--- config.mk ---
export PLATFORM = asap7
export DESIGN_NAME = weight_fifo_in_ctrl
export DESIGN_NICKNAME = d
export VERILOG_FILES = /design/src/rtl/weight_fifo_pkg.sv /design/src/rtl/weight_fifo_in_ctrl_rd_latency_pipe.sv /design/src/rtl/weight_fifo_in_ctrl.sv
export SDC_FILE = /design/constraint.sdc
export NUM_CORES = 1
export LEC_CHECK = 0
export BUFFER_PORTS_ARGS = -buffer_cell BUFx2_ASAP7_75t_R
export CORE_ASPECT_RATIO = 1.25
export CORE_MARGIN = 1
export CORE_UTILIZATION = 54
export CORNER = TC
export DETAILED_ROUTE_END_ITERATION = 7
export PLACE_DENSITY = 0.82
export SETUP_SLACK_MARGIN = 50.0
export SLEW_MARGIN = 20
export SYNTH_ARGS = -nofsm -noshare
export SYNTH_HDL_FRONTEND = slang
export SYNTH_HIERARCHICAL = 1
export SYNTH_MINIMUM_KEEP_SIZE = 0
export SYNTH_SLANG_ARGS = --single-unit
--- constraint.sdc ---
# times in ps, capacitances in fF
create_clock -name clk -period 534 [get_ports clk]
set_clock_uncertainty 20 [all_clocks]
set_input_delay 106.8 -clock clk [delete_from_list [all_inputs] [get_ports clk]]
set_output_delay 106.8 -clock clk [all_outputs]
set_load 2 [all_outputs]
--- src/rtl/weight_fifo_pkg.sv ---
// Shared types and sizing for the weight FIFO bank controllers (write and read side).
package weight_fifo_pkg;

    typedef enum logic [1:0] {
        IDLE  = 2'd0,
        ISSUE = 2'd1,
        DRAIN = 2'd2
    } wf_state_e;

    localparam int unsigned DEF_SYS_ROW    = 16;
    localparam int unsigned DEF_FIFO_WIDTH = 16;
    localparam int unsigned DEF_FIFO_DEPTH = 16;

    // Occupancy/credit counters must hold the value FIFO_DEPTH itself.
    function automatic int unsigned cnt_width(input int unsigned depth);
        return int'($clog2(depth)) + 1;
    endfunction

endpackage

--- src/rtl/weight_fifo_in_ctrl_rd_latency_pipe.sv ---
// Valid shift register matching the weight-buffer read latency; synchronous clear drops in-flight reads.
module rd_latency_pipe #(
    parameter int unsigned DEPTH = 2
) (
    input  logic clk,
    input  logic i_clr,
    input  logic i_vld,
    output logic o_vld
);

    logic [DEPTH-1:0] r_pipe;

    generate
        if (DEPTH == 1) begin : g_single
            always_ff @(posedge clk) begin
                if (i_clr) begin
                    r_pipe <= '0;
                end else begin
                    r_pipe <= i_vld;
                end
            end
        end else begin : g_multi
            always_ff @(posedge clk) begin
                if (i_clr) begin
                    r_pipe <= '0;
                end else begin
                    r_pipe <= {r_pipe[DEPTH-2:0], i_vld};
                end
            end
        end
    endgenerate

    assign o_vld = r_pipe[DEPTH-1];

endmodule

--- src/rtl/weight_fifo_in_ctrl.sv ---
// Write-side controller of the weight FIFO bank: streams tile rows from the weight buffer
// into the column FIFOs under a credit limit and reports per-tile completion.
module weight_fifo_in_ctrl
    import weight_fifo_pkg::*;
#(
    parameter  int unsigned SYS_ROW    = DEF_SYS_ROW,
    parameter  int unsigned FIFO_WIDTH = DEF_FIFO_WIDTH,
    parameter  int unsigned FIFO_DEPTH = DEF_FIFO_DEPTH,
    parameter  int unsigned RD_LATENCY = 2,
    parameter  int unsigned ADDR_W     = 12,
    parameter  int unsigned TILE_W     = 8,
    localparam int unsigned CNT_W      = cnt_width(FIFO_DEPTH)
) (
    input  logic                  clk,
    input  logic                  rstn,
    input  logic                  i_start,
    input  logic [ADDR_W-1:0]     i_base_addr,
    input  logic [TILE_W-1:0]     i_num_tiles,
    input  logic                  i_fifo_pop,
    output logic                  o_buf_rd_en,
    output logic [ADDR_W-1:0]     o_buf_rd_addr,
    output logic [FIFO_WIDTH-1:0] o_fifo_wr_en,
    output logic [CNT_W-1:0]      o_occupancy,
    output logic                  o_tile_loaded,
    output logic                  o_busy,
    output logic                  o_done,
    output logic                  o_pop_err
);

    localparam int unsigned ROW_W = (SYS_ROW > 1) ? $clog2(SYS_ROW) : 1;
    localparam int unsigned CW1   = CNT_W + 1;
    localparam logic [ROW_W-1:0] ROW_LAST = ROW_W'(SYS_ROW - 1);
    localparam logic [CW1-1:0]   DEPTH_C  = CW1'(FIFO_DEPTH);

    wf_state_e         r_state;
    wf_state_e         w_state_nxt;
    logic [ADDR_W-1:0] r_rd_addr;
    logic [TILE_W-1:0] r_num_tiles;
    logic [ROW_W-1:0]  r_issue_row;
    logic [TILE_W-1:0] r_issue_tile;
    logic [ROW_W-1:0]  r_wr_row;
    logic [CNT_W-1:0]  r_inflight;
    logic [CNT_W-1:0]  r_occ;
    logic              r_pop_err;
    logic [CW1-1:0]    w_credit;
    logic              w_rd_en;
    logic              w_wr;
    logic              w_done;
    logic              w_pop_ok;
    logic              w_start_ok;

    // Credit uses registered counts only, so a same-cycle pop frees its slot one cycle later.
    assign w_credit   = {1'b0, r_occ} + {1'b0, r_inflight};
    assign w_pop_ok   = i_fifo_pop && (r_occ != '0);
    assign w_start_ok = (r_state == IDLE) && i_start;

    always_ff @(posedge clk) begin
        if (!rstn) begin
            r_state <= IDLE;
        end else begin
            r_state <= w_state_nxt;
        end
    end

    always_comb begin
        w_state_nxt = r_state;
        w_rd_en     = 1'b0;
        w_done      = 1'b0;
        unique case (r_state)
            IDLE: begin
                if (i_start) begin
                    w_state_nxt = (i_num_tiles == '0) ? DRAIN : ISSUE;
                end
            end
            ISSUE: begin
                w_rd_en = (w_credit < DEPTH_C);
                if (w_rd_en && (r_issue_row == ROW_LAST) &&
                    (r_issue_tile == r_num_tiles - TILE_W'(1))) begin
                    w_state_nxt = DRAIN;
                end
            end
            DRAIN: begin
                if (r_inflight == '0) begin
                    w_done      = 1'b1;
                    w_state_nxt = IDLE;
                end
            end
            default: w_state_nxt = IDLE;
        endcase
    end

    // Read address and issue-side row/tile position.
    always_ff @(posedge clk) begin
        if (!rstn) begin
            r_rd_addr    <= '0;
            r_num_tiles  <= '0;
            r_issue_row  <= '0;
            r_issue_tile <= '0;
        end else if (w_start_ok) begin
            r_rd_addr    <= i_base_addr;
            r_num_tiles  <= i_num_tiles;
            r_issue_row  <= '0;
            r_issue_tile <= '0;
        end else if (w_rd_en) begin
            r_rd_addr <= r_rd_addr + ADDR_W'(1);
            if (r_issue_row == ROW_LAST) begin
                r_issue_row  <= '0;
                r_issue_tile <= r_issue_tile + TILE_W'(1);
            end else begin
                r_issue_row <= r_issue_row + ROW_W'(1);
            end
        end
    end

    rd_latency_pipe #(
        .DEPTH (RD_LATENCY)
    ) u_lat_pipe (
        .clk   (clk),
        .i_clr (!rstn),
        .i_vld (w_rd_en),
        .o_vld (w_wr)
    );

    // Write-side bookkeeping: in-flight reads, FIFO occupancy, tile row count, pop error.
    always_ff @(posedge clk) begin
        if (!rstn) begin
            r_inflight <= '0;
            r_occ      <= '0;
            r_wr_row   <= '0;
            r_pop_err  <= 1'b0;
        end else begin
            if (w_rd_en && !w_wr) begin
                r_inflight <= r_inflight + CNT_W'(1);
            end else if (!w_rd_en && w_wr) begin
                r_inflight <= r_inflight - CNT_W'(1);
            end
            if (w_wr && !w_pop_ok) begin
                r_occ <= r_occ + CNT_W'(1);
            end else if (!w_wr && w_pop_ok) begin
                r_occ <= r_occ - CNT_W'(1);
            end
            if (w_wr) begin
                r_wr_row <= (r_wr_row == ROW_LAST) ? '0 : r_wr_row + ROW_W'(1);
            end
            if (i_fifo_pop && (r_occ == '0)) begin
                r_pop_err <= 1'b1;
            end
        end
    end

    assign o_buf_rd_en   = w_rd_en;
    assign o_buf_rd_addr = r_rd_addr;
    assign o_fifo_wr_en  = {FIFO_WIDTH{w_wr}};
    assign o_occupancy   = r_occ;
    assign o_tile_loaded = w_wr && (r_wr_row == ROW_LAST);
    assign o_busy        = (r_state != IDLE);
    assign o_done        = w_done;
    assign o_pop_err     = r_pop_err;

endmodule

Yosys cells after proc, flatten, opt, wreduce, memory -nomap -nowiden
Index checks and enable logic that the tools add are counted.
{"block": "op_classes", "addsub": 10, "magnitude_cmp": 1, "eq_ne": 8, "n_mux": 16, "bitwise_logic": 1, "reduce_logical": 25}
{"cell": "12-bit two-way mux", "count": 2}
{"cell": "5-bit two-way mux", "count": 4}
{"cell": "12-bit by 1-bit adder with 12-bit output (second input constant)", "count": 1}
{"cell": "5-bit by 1-bit adder with 5-bit output (second input constant)", "count": 2}
{"cell": "1-bit logical AND", "count": 10}
{"cell": "5-bit logical NOT", "count": 2}
{"cell": "5-bit by 1-bit subtractor with 5-bit output (second input constant)", "count": 2}
{"cell": "4-bit by 1-bit adder with 4-bit output (second input constant)", "count": 2}
{"cell": "8-bit by 1-bit adder with 8-bit output (second input constant)", "count": 1}
{"cell": "4-bit equality test (second input constant)", "count": 2}
{"cell": "8-bit equality test", "count": 1}
{"cell": "8-bit logical NOT", "count": 1}
{"cell": "2-bit two-way mux", "count": 4}
{"cell": "4-bit two-way mux", "count": 2}
{"cell": "2-bit nonzero test", "count": 4}
{"cell": "8-bit by 1-bit subtractor with 8-bit output (second input constant)", "count": 1}
{"cell": "5-bit by 5-bit adder with 6-bit output", "count": 1}
{"cell": "6-bit by 5-bit < comparator with 1-bit output (second input constant)", "count": 1}
{"cell": "2-bit != test (second input constant)", "count": 3}
{"cell": "2-bit one-hot mux with 3 select lines", "count": 1}
{"cell": "5-bit nonzero test", "count": 1}
{"cell": "1-bit logical NOT", "count": 3}
{"cell": "1-bit two-way mux", "count": 3}
{"cell": "3-bit AND reduction", "count": 1}
{"cell": "other kinds (6)", "count": 6}
{"block": "totals", "regBits": 51, "in_bits": 24, "out_inout_bits": 38, "elab_cells": 71}

Depth between registers and ports, before layout
Gate-level depths: netlist of the first run.
{"block": "depth", "ltp_word": 7, "mapped_depth": 13, "mapped_depth_nobuf": 13}

Cells and area by module
Netlist of the first run, hierarchy kept.
{"module": "weight_fifo_in_ctrl", "instances": 1, "cells_per_inst": 347, "area_per_inst_um2": 42.719, "seq_area_each_um2": 14.288}
{"module": "rd_latency_pipe", "instances": 1, "cells_per_inst": 6, "area_per_inst_um2": 0.919, "seq_area_each_um2": 0.583}

Least setup slack after synthesis of the first run
No wires, ideal clock.
{"block": "synth_timing", "path_type": "reg2reg", "from": "reg r_occ[2] (netlist: o_occupancy[2])", "to": "reg r_inflight[3]", "setup_time_ps": 17.2, "t_arrival_ps": 416.9, "required_time_ps": 496.8, "path_slack_ps": 79.9, "path_stages_with_launch": 14, "path_buffers": 0, "period_less_slack_ps": 454.1, "path_cell_list": "DFFHQNx1 > AO222x2 > OA221x2 > NAND2x2 > INVx2 > NAND2x1 > INVx1 > FAx1 > FAx1 > INVx1 > AND3x1 > AO22x1 > XNOR2x2 > AND2x2"}
{"block": "synth_via", "elab_chain_len": 6, "elab_cells_between_ends": 8, "cone_classes": "add/sub: 1; order compare: 1; mux: 2; reduce/logical: 4"}
{"element": "start, declared", "line_no": "weight_fifo_in_ctrl.sv:43", "source": "logic [CNT_W-1:0] r_occ;"}
{"element": "start signal, assigned", "line_no": "weight_fifo_in_ctrl.sv:138", "source": "r_occ <= r_occ + CNT_W'(1);"}
{"element": "start signal, assigned", "line_no": "weight_fifo_in_ctrl.sv:140", "source": "r_occ <= r_occ - CNT_W'(1);"}
{"element": "5-bit by 5-bit adder with 6-bit output (*)", "line_no": "weight_fifo_in_ctrl.sv:53", "source": "assign w_credit = {1'b0, r_occ} + {1'b0, r_inflight};"}
{"element": "6-bit by 5-bit < comparator with 1-bit output (*)", "line_no": "weight_fifo_in_ctrl.sv:76", "source": "w_rd_en = (w_credit < DEPTH_C);"}
{"element": "1-bit two-way mux (*)", "line_no": "weight_fifo_in_ctrl.sv:69", "source": "unique case (r_state)"}
{"element": "1-bit logical NOT", "line_no": "weight_fifo_in_ctrl.sv:134", "source": "end else if (!w_rd_en && w_wr) begin"}
{"element": "1-bit logical AND", "line_no": "weight_fifo_in_ctrl.sv:134"}
{"element": "2-bit nonzero test (no source line)"}
{"element": "end signal, assigned", "line_no": "weight_fifo_in_ctrl.sv:133", "source": "r_inflight <= r_inflight + CNT_W'(1);"}
{"element": "end signal, assigned", "line_no": "weight_fifo_in_ctrl.sv:135", "source": "r_inflight <= r_inflight - CNT_W'(1);"}
{"element": "end, declared", "line_no": "weight_fifo_in_ctrl.sv:42", "source": "logic [CNT_W-1:0] r_inflight;"}
Every way passes the cells marked *; elsewhere a longest branch is shown, timed or not.
A chain may end at the register's enable or synchronous reset.

Worst setup path after layout of the first run
{"block": "layout_timing", "from": "reg r_inflight[2]", "to": "reg r_inflight[3]"}
{"block": "layout_via", "elab_chain_len": 6, "elab_cells_between_ends": 11, "cone_classes": "add/sub: 3; order compare: 1; mux: 3; reduce/logical: 4"}
{"element": "5-bit by 5-bit adder with 6-bit output", "line_no": "weight_fifo_in_ctrl.sv:53"}
{"element": "6-bit by 5-bit < comparator with 1-bit output", "line_no": "weight_fifo_in_ctrl.sv:76"}
{"element": "1-bit two-way mux", "line_no": "weight_fifo_in_ctrl.sv:69"}
{"element": "1-bit logical NOT", "line_no": "weight_fifo_in_ctrl.sv:134"}
{"element": "1-bit logical AND", "line_no": "weight_fifo_in_ctrl.sv:134"}
{"element": "2-bit nonzero test (no source line)"}
Several ways; a longest one is shown, not always the timed one. The select of a mux whose other input is x is not followed.

==> out/summary.md, run 1 <==
The run finished with clean final reports. Sorting the synthesized cells by area gives the leading types as DFFHQNx1, OA21x2, XNOR2x2, AND2x2, INVx1. During synthesis, Yosys emitted a total of 33 warnings. After routing the design area is 50.27 um2.

Via count of the first global-routing pass: 3133. TritonCTS built the clock tree. The average detailed-routed wire length per instance is 1.710 um. Hold repair after CTS inserted 0 buffers.

Timing analysis after detailed placement gives a worst setup slack of 46.22 ps. The number of clock buffers added by TritonCTS is 5. The tool flagged a number of max-cap violations equal to 0. The pin slew with the least headroom to its limit was 110.9 ps. From left edge to right edge, the die measures 10.04 um. In this run the core area contains 36 standard-cell rows.

The design draws 486.3 uW. Max-slew violation count: 0. In the detailed route, the total length drawn on M4 is 72 um. The area share of the largest cell type after synthesis is 0.3408, and the area of the mapped netlist is 43.64 um2. After the last flow step, the layout net total stands at 437. The M3 wire length came out at 434 um. The total routing usage reported by global routing came out at 0.08436. No sink is reached through more buffers than the 2 on the longest clock path. The standard cell with the maximum stage delay on the critical path was DFFHQNx1. The congestion estimate from routability-driven global placement came to 0.5684. The final cycle utilization of the critical path was 0.8817; the total core area was 77.68 um2. The H-tree generated during clock tree synthesis spans 2 levels.

The logs give 353 for the cell count after synthesis and 0.522 for the combinational group share of total power. The synthesized design contains 51 register bits. The proportion of layout cells with a drive suffix above 1 is 0.4683, and the cell area power density is 9674 mW/mm2.

The total count of hold-check failures in the final report came out at 0. For the worst setup path, the data arrival time is 499 ps. The most used flip-flop cell after synthesis is DFFHQNx1.

Hold timing on the final database bottoms out at a slack of 27.40 ps. The number of antenna diodes in the final layout is 0. The summed negative setup slack over all endpoints was 0 ps. Summed over all layers, the routed wires come to 824 um. The clock-pin slew reported for the worst setup and hold paths after clock tree synthesis was 46 ps.

The post-synth net total came out at 381. The critical path data required time was 563 ps; the distinct cell type count after synthesis was 37. In the layout the commonest cells are BUFx2, INVx1, DFFHQNx1.

Setup slack on the critical path of the routed design comes to 63.18 ps. Dividing the synthesized area by the synthesized cell count gives 0.1236 um2. The wire length on M2 is 283 um, and the number of filler instances in the final layout is 401. The clock period minus worst slack works out to 470.8 ps. The library cell used most frequently in the layout, excluding fill and tap cells, is BUFx2. The worst slew margin relative to its limit came out at 0.6536. The maximum frequency from static timing analysis came out at 2.124 GHz. The HPWL after detailed placement is 612.6 um.

The static leakage was 0.04562 uW; the sequential cell area fraction in the yosys report was 0.3408. Before antenna repair, the detailed router went through 3 iterations. The critical path in this run is classified as register to register.

The area of the die was 121.0 um2; the switching part of the total power was 0.3789. The die is 12.05 um tall. Wire length of the first global-routing pass: 1345 um. Switching power summed over all nets: 184.2 uW.

Critical path's top delay family: compound AO/OA/AOI/OAI gates. Summed over all layers, the global routing overflow is 0. Pin placement for this block handled 62 I/O pins.

Relative to the synthesized area, the layout overhead comes to 15.20%. Root cell of the clock tree: BUFx2. STA classifies the critical path startpoint as a register.

Setup violations remaining at the end of the flow were counted as 0. After detailed routing, the number of vias per cell comes to 6.730. The starting density of the core was 0.5618.

Port buffering added 61 buffers. At the later pin of the worst-skew pair, clock insertion delay measures 60 ps. For the clock net sink count, the log shows 51.

The number of nets with antenna violations after detailed routing was 0; the worst-case vdd ir drop was 2.371 mV. The run gives 0.120 as the clock group share of total power. Together, buffers and inverters on the worst path number 3. The sequential share of power is 0.358.

Setup repair after global routing left no endpoint under its margin. The highest fanout seen on the critical path is 16. The run gives 302.0 uW as the cell internal power dissipation.

The class of the tightest hold or removal check was register to register. Once placement finished, the instance area stood at 48.39 um2. STA classifies the critical path endpoint as a register.

The run gives 39 as the maximum number of pins on one net before global-route repair. The iteration-0 DRC count of the detailed router came out at 84. The signal on the critical path passes through AO222x2, OA221x2, NAND2x2, INVx2, NAND2x2, INVx1, FAx1, FAx1, INVx1, AND3x1, AO22x1, XNOR2x2, AND2x2.

Delay contributed by the slowest stage of the critical path: 73 ps. Fraction of synthesis flops using an asynchronous set or reset pin: 0. For this run, design rule violations remaining after detail routing come to 0.

Summing over every cut layer, the via total after detailed routing is 3244. Summed over all instances, the cell type with the most area after synthesis is DFFHQNx1.
-- what timing repair did --
| action | CTS | global route |
|---|---|---|
| setup buffers | 7 | 5 |
| endpoints found under the hold margin | 0 | 0 |
| resized for setup | 1 | 1 |
| pin swaps | 0 | 0 |
| endpoints found under the setup margin | 1 | 1 |
-- stage by stage --
stage               std cells  utilization
finish                    482       0.6471
global route              482       0.6471
CTS                       477       0.6408
detailed placement        462       0.6229
global placement          462       0.6229
floorplan                 353            -
-- state kept, by name, indices dropped and copies added, names as in the netlist --
register           flops
o_buf_rd_addr         12
o_occupancy            5
o_pop_err              1
r_inflight             5
r_issue_row            4
r_issue_tile           8
r_num_tiles            8
r_state                2
r_wr_row               4
u_lat_pipe/r_pipe      2
-- path summary, 6_finish.rpt --
| check | end | slack (ps) | from | cells after the start |
|---|---|---|---|---|
| worst max-delay path | r_inflight[3] | 63 | r_inflight[2] | 13 |
| worst min-delay path | u_lat_pipe/r_pipe[1] | 27 | u_lat_pipe/r_pipe[0] | 1 |
| worst max register to register | r_inflight[3] | 63 | r_inflight[2] | 13 |
| worst min register to register | u_lat_pipe/r_pipe[1] | 27 | u_lat_pipe/r_pipe[0] | 1 |
-- worst register-to-register path: stages, from the launching register on --
cell,delay [ps]
DFFHQNx1,73
AO222x2,49
OA221x2,50
NAND2x2,19
INVx2,28
NAND2x2,26
INVx1,17
FAx1,36
FAx1,34
INVx1,16
AND3x1,25
AO22x1,24
XNOR2x2,24
AND2x2,19
-- power by group through the flow --
stage                     registers [uW]  logic, uW  clock network [uW]
after CTS                            174        244                58.5
after global placement               183        229                   0
after detailed placement             183        231                   0
after floorplan                      178        203                   0
after global routing                 176        265                61.8
final                                174        254                58.3
-- logic make-up after synthesis --
logic type | share of synthesized area
buf+inv | 0.09990
flops | 0.3408
compound gates | 0.1931
xor+xnor | 0.08086
simple gates | 0.2666
fa+ha+maj | 0.01871
-- Yosys cell counts (all sizes together), types with 9 or more instances --
| cell | number |
|---|---|
| AND2 | 28 |
| AND3 | 17 |
| AO32 | 9 |
| BUF | 27 |
| DFFHQN | 51 |
| INV | 52 |
| NAND2 | 18 |
| NOR2 | 16 |
| OA21 | 28 |
| OA211 | 14 |
| OR3 | 14 |
| OR4 | 9 |
| XNOR2 | 16 |
-- final cells by class --
class / count / area [um2] / area share
clock buffers: 7 / 0.6853 / 0.01363
inverters: 52 / 2.304 / 0.04582
well taps: 72 / 2.100 / 0.04176
clock inverters: 1 / 0.07290 / 0.001450
repair buffers: 76 / 5.759 / 0.1146
flip-flops and latches: 51 / 14.89 / 0.2961
multi-input cells: 223 / 24.47 / 0.4867
-- layer usage --
metal  share of wire  vias to the layer above  global-route usage
M7                 0                        -                   0
M1                 -                     1289                   -
M5             0.040                        0             0.03091
M6                 0                        0                   0
M2              0.34                     1738              0.1725
M4             0.087                       40             0.02521
M3              0.53                      177              0.1802
Power figures use the tool's default switching activity.
==> inputs of run 2 (changes only) <==
- CELL_PAD_IN_SITES_DETAIL_PLACEMENT: not set -> 0
- CELL_PAD_IN_SITES_GLOBAL_PLACEMENT: not set -> 1
- CORE_UTILIZATION: 54 -> 44
- PLACE_DENSITY: 0.82 -> 0.85
==> run 2 against run 1 <==
  * Highest routed layer unchanged
  * Non-clock buffer count shrank 11
  * Flip-flop and latch count did not move
  * Die area grew 18%
  * Total power down 2.0%
  * Worst setup slack improved by 4.8 ps
  * Sequential share of layout area up 0.37 points
  * Sequential power up 2%
  * Clock power increased by 11%
  * First-iteration DRC count grew 1.2%
  * Fmax is 1.0% higher
  * Wire length rose by 0.85%
  * Combinational power fell by 7.9%
==> out/summary.md, run 2 (synthesis gave the netlist of run 1 again) <==
Setup repair after global routing left no endpoint under its margin. The clock period minus worst slack was 466.0 ps (was 470.8 ps). For the number of buffers created by CTS, the log shows 5 (unchanged). Commonest cells after routing, fill and taps aside: BUFx2, DFFHQNx1, INVx1 (was BUFx2, INVx1, DFFHQNx1).

The run gives 0 (unchanged) as the hold buffer count at CTS. The cell depth of the worst hold path is 1 (unchanged). The total count of hold-check failures in the final report is 0 (unchanged). The logs give 0 (was 7) for the post-CTS setup buffer count and 40 (was 36) for the floorplan row count. The wire length of the first global-routing pass came out at 1364 um (was 1345 um). The placed wire-length estimate after detailed placement was 626.3 um (was 612.6 um); the critical path data required time was 572 ps (was 563 ps). Critical path's top delay family: compound AO/OA/AOI/OAI gates (unchanged). The run gives 0 (unchanged) as the remaining global-route overflow.

The tools report the number of filler instances in the final layout as 516 (was 401). List of cells traversed by the critical path: AO222x2, OA221x2, NAND2x2, INVx2, NAND2x1, INVx1, FAx1, FAx1, INVx1, AND3x1, AO22x1, XNOR2x2, AND2x2 (was AO222x2, OA221x2, NAND2x2, INVx2, NAND2x2, INVx1, FAx1, FAx1, INVx1, AND3x1, AO22x1, XNOR2x2, AND2x2). The logs give 476.4 uW (was 486.3 uW) for the overall power after layout and 60 ps (about the same) for the clock latency reported for the late side of the worst-skew pair. TritonCTS built the clock tree. The horizontal die dimension came out at 10.91 um (was 10.04 um). The overall via count from detail_route was 3145 (was 3244).

The logs give 0 (unchanged) for the count of max-cap constraint violations and 3.225 mV (was 2.371 mV) for the worst-case vdd ir drop. The highest fanout seen on the critical path came out at 7 (was 16). The logs give 0 (was 1) for the total of cells resized after clock tree synthesis and 3101 (was 3133) for the via count of the first global-routing pass. The maximum number of pins on one net before global-route repair is 39 (unchanged). The number of placed I/O pins is 62 (unchanged). The run gives 504 ps (was 499 ps) as the critical path arrival. The critical setup path kind was register to register (unchanged).

The logs give 426 (was 437) for the final net count and 2.146 GHz (was 2.124 GHz) for the maximum frequency from static timing analysis. For the final routed DRC violation total, the log shows 0 (unchanged). The worst reg2reg path startpoint is o_occupancy[2] (was r_inflight[2]). For the starting density of the core, the log shows 0.4562 (was 0.5618). The cell area power density works out to 9605 mW/mm2 (was 9674 mW/mm2). The number of flip-flops under the largest register name is 12 (unchanged), and the pin slew with the least headroom to its limit is 114.6 ps (was 110.9 ps).

The class of the tightest hold or removal check was register to register (unchanged). The tools report the worst-case setup margin in the final layout as 67.96 ps (was 63.18 ps). The buffers plus inverters on the worst setup path is 3 (unchanged). The delay contributed by the slowest stage of the critical path is 77 ps (was 73 ps). Category of the worst setup path launch point: a register (unchanged).

The type of destination of the critical path is a register (unchanged). The tools report the setup slack on the worst flop-to-flop path as 68 ps (was 63 ps). The worst slack at placement came out at 74.19 ps (was 46.22 ps).

The run gives 0 (unchanged) as the number of nets with antenna violations after detailed routing. The tools report the destination of the worst register-to-register timing path as r_inflight[3] (unchanged). The worst-case hold path end point is u_lat_pipe/r_pipe[1] (unchanged). The total core area is 95.64 um2 (was 77.68 um2). The most common library cell in the layout ignoring fill and taps was BUFx2 (unchanged). The tools report the launch instance of the worst min-delay path as u_lat_pipe/r_pipe[0] (unchanged). The max-slew violation count was 0 (unchanged); the number of setup violations in the final report was 0 (unchanged). Total routing usage reported by global routing: 0.07093 (was 0.08436). The clock-pin slew reported for the worst setup and hold paths after clock tree synthesis is 29 ps (was 46 ps), and the average detailed-routed wire length per instance is 1.735 um (was 1.710 um). The clock net sink count is 51 (unchanged).

The first-pass iteration count of the detailed router was 3 (unchanged); the per-cell via count in the routed design was 6.566 (was 6.730). The run finished with clean final reports. Standard cell with the maximum stage delay on the critical path: DFFHQNx1 (unchanged). The count of port buffers added during placement is 61 (unchanged). The logs give 143.3 um2 (was 121.0 um2) for the area of the die and 85 (was 84) for the iteration-0 DRC count of the detailed router.

The summed negative setup slack over all endpoints was 0 ps (unchanged). The die extent in y was 13.13 um (was 12.05 um). The cell count of the worst reg-to-reg path works out to 13 (unchanged). The H-tree level count is 2 (unchanged), and the proportion of layout cells with a drive suffix above 1 is 0.4486 (was 0.4683). The worst slew margin relative to its limit was 0.6418 (was 0.6536); the count of inserted antenna diode cells was 0 (unchanged). The tools report the final weighted congestion in routability-driven placement as 0.5879 (was 0.5684). The root cell of the clock tree is BUFx4 (was BUFx2).

The tools report the static leakage as 0.04391 uW (was 0.04562 uW). The final cycle utilization of the critical path works out to 0.8727 (was 0.8817). The area added between synthesis and finish is 13.67% (was 15.20%), and the number of buffers between clock root and the deepest sink is 2 (unchanged).

The detailed-route wire length came out at 831 um (was 824 um).
[run 2: per-layer routing]
metal	vias up	GRT usage	wire, um
M1	1267	-	-
M2	1675	0.1437	308
M3	154	0.1547	435
M4	49	0.01552	46
M5	0	0.02868	40
M6	0	0	0
M7	-	0	0
[run 2: report_power, final]
group | switching [uW] | internal (uW) | leakage (uW)
Combinational | 115 | 118 | 0.0314
Clock | 38.1 | 26.9 | 0.00111
Sequential | 27.5 | 150 | 0.0114
Total | 181 | 296 | 0.0439
[run 2: worst max path at each step]
stage	slack, ps	cells after the start	startpoint	end
floorplan	80	13	o_occupancy[2]	r_inflight[3]
global placement	82	13	o_occupancy[2]	r_inflight[3]
detailed placement	74	13	o_occupancy[2]	r_inflight[3]
CTS	71	13	o_occupancy[2]	r_inflight[3]
global route	60	13	o_occupancy[3]	r_inflight[3]
finish	68	13	o_occupancy[2]	r_inflight[3]
[run 2: worst register-to-register path, stage delays in order (launching register included)]
cell      delay, ps
DFFHQNx1         77
AO222x2          54
OA221x2          51
NAND2x2          20
INVx2            11
NAND2x1          23
INVx1            20
FAx1             38
FAx1             34
INVx1            15
AND3x1           25
AO22x1           23
XNOR2x2          35
AND2x2           19
[run 2: through the flow]
stage | utilization | std cells | cell area (um2) | hold WS, ps
after floorplan | - | 353 | 43.64 | 28.86
after global placement | 0.5093 | 471 | 48.71 | 30.07
after detailed placement | 0.5093 | 471 | 48.71 | 30.06
after CTS | 0.5186 | 479 | 49.60 | 28.44
after global routing | 0.5186 | 479 | 49.60 | 28.60
final | 0.5186 | 479 | 49.60 | 28.04
[run 2: area by class of cell]
type | instances | area (um2) | share of cell area
multi-input combinational | 223 | 24.41 | 0.4921
clock inverter | 2 | 0.1750 | 0.003527
clock buffer | 6 | 0.7144 | 0.01440
tap | 80 | 2.333 | 0.04703
sequential | 51 | 14.87 | 0.2998
inverter | 52 | 2.304 | 0.04644
timing repair buffer | 65 | 4.797 | 0.09671
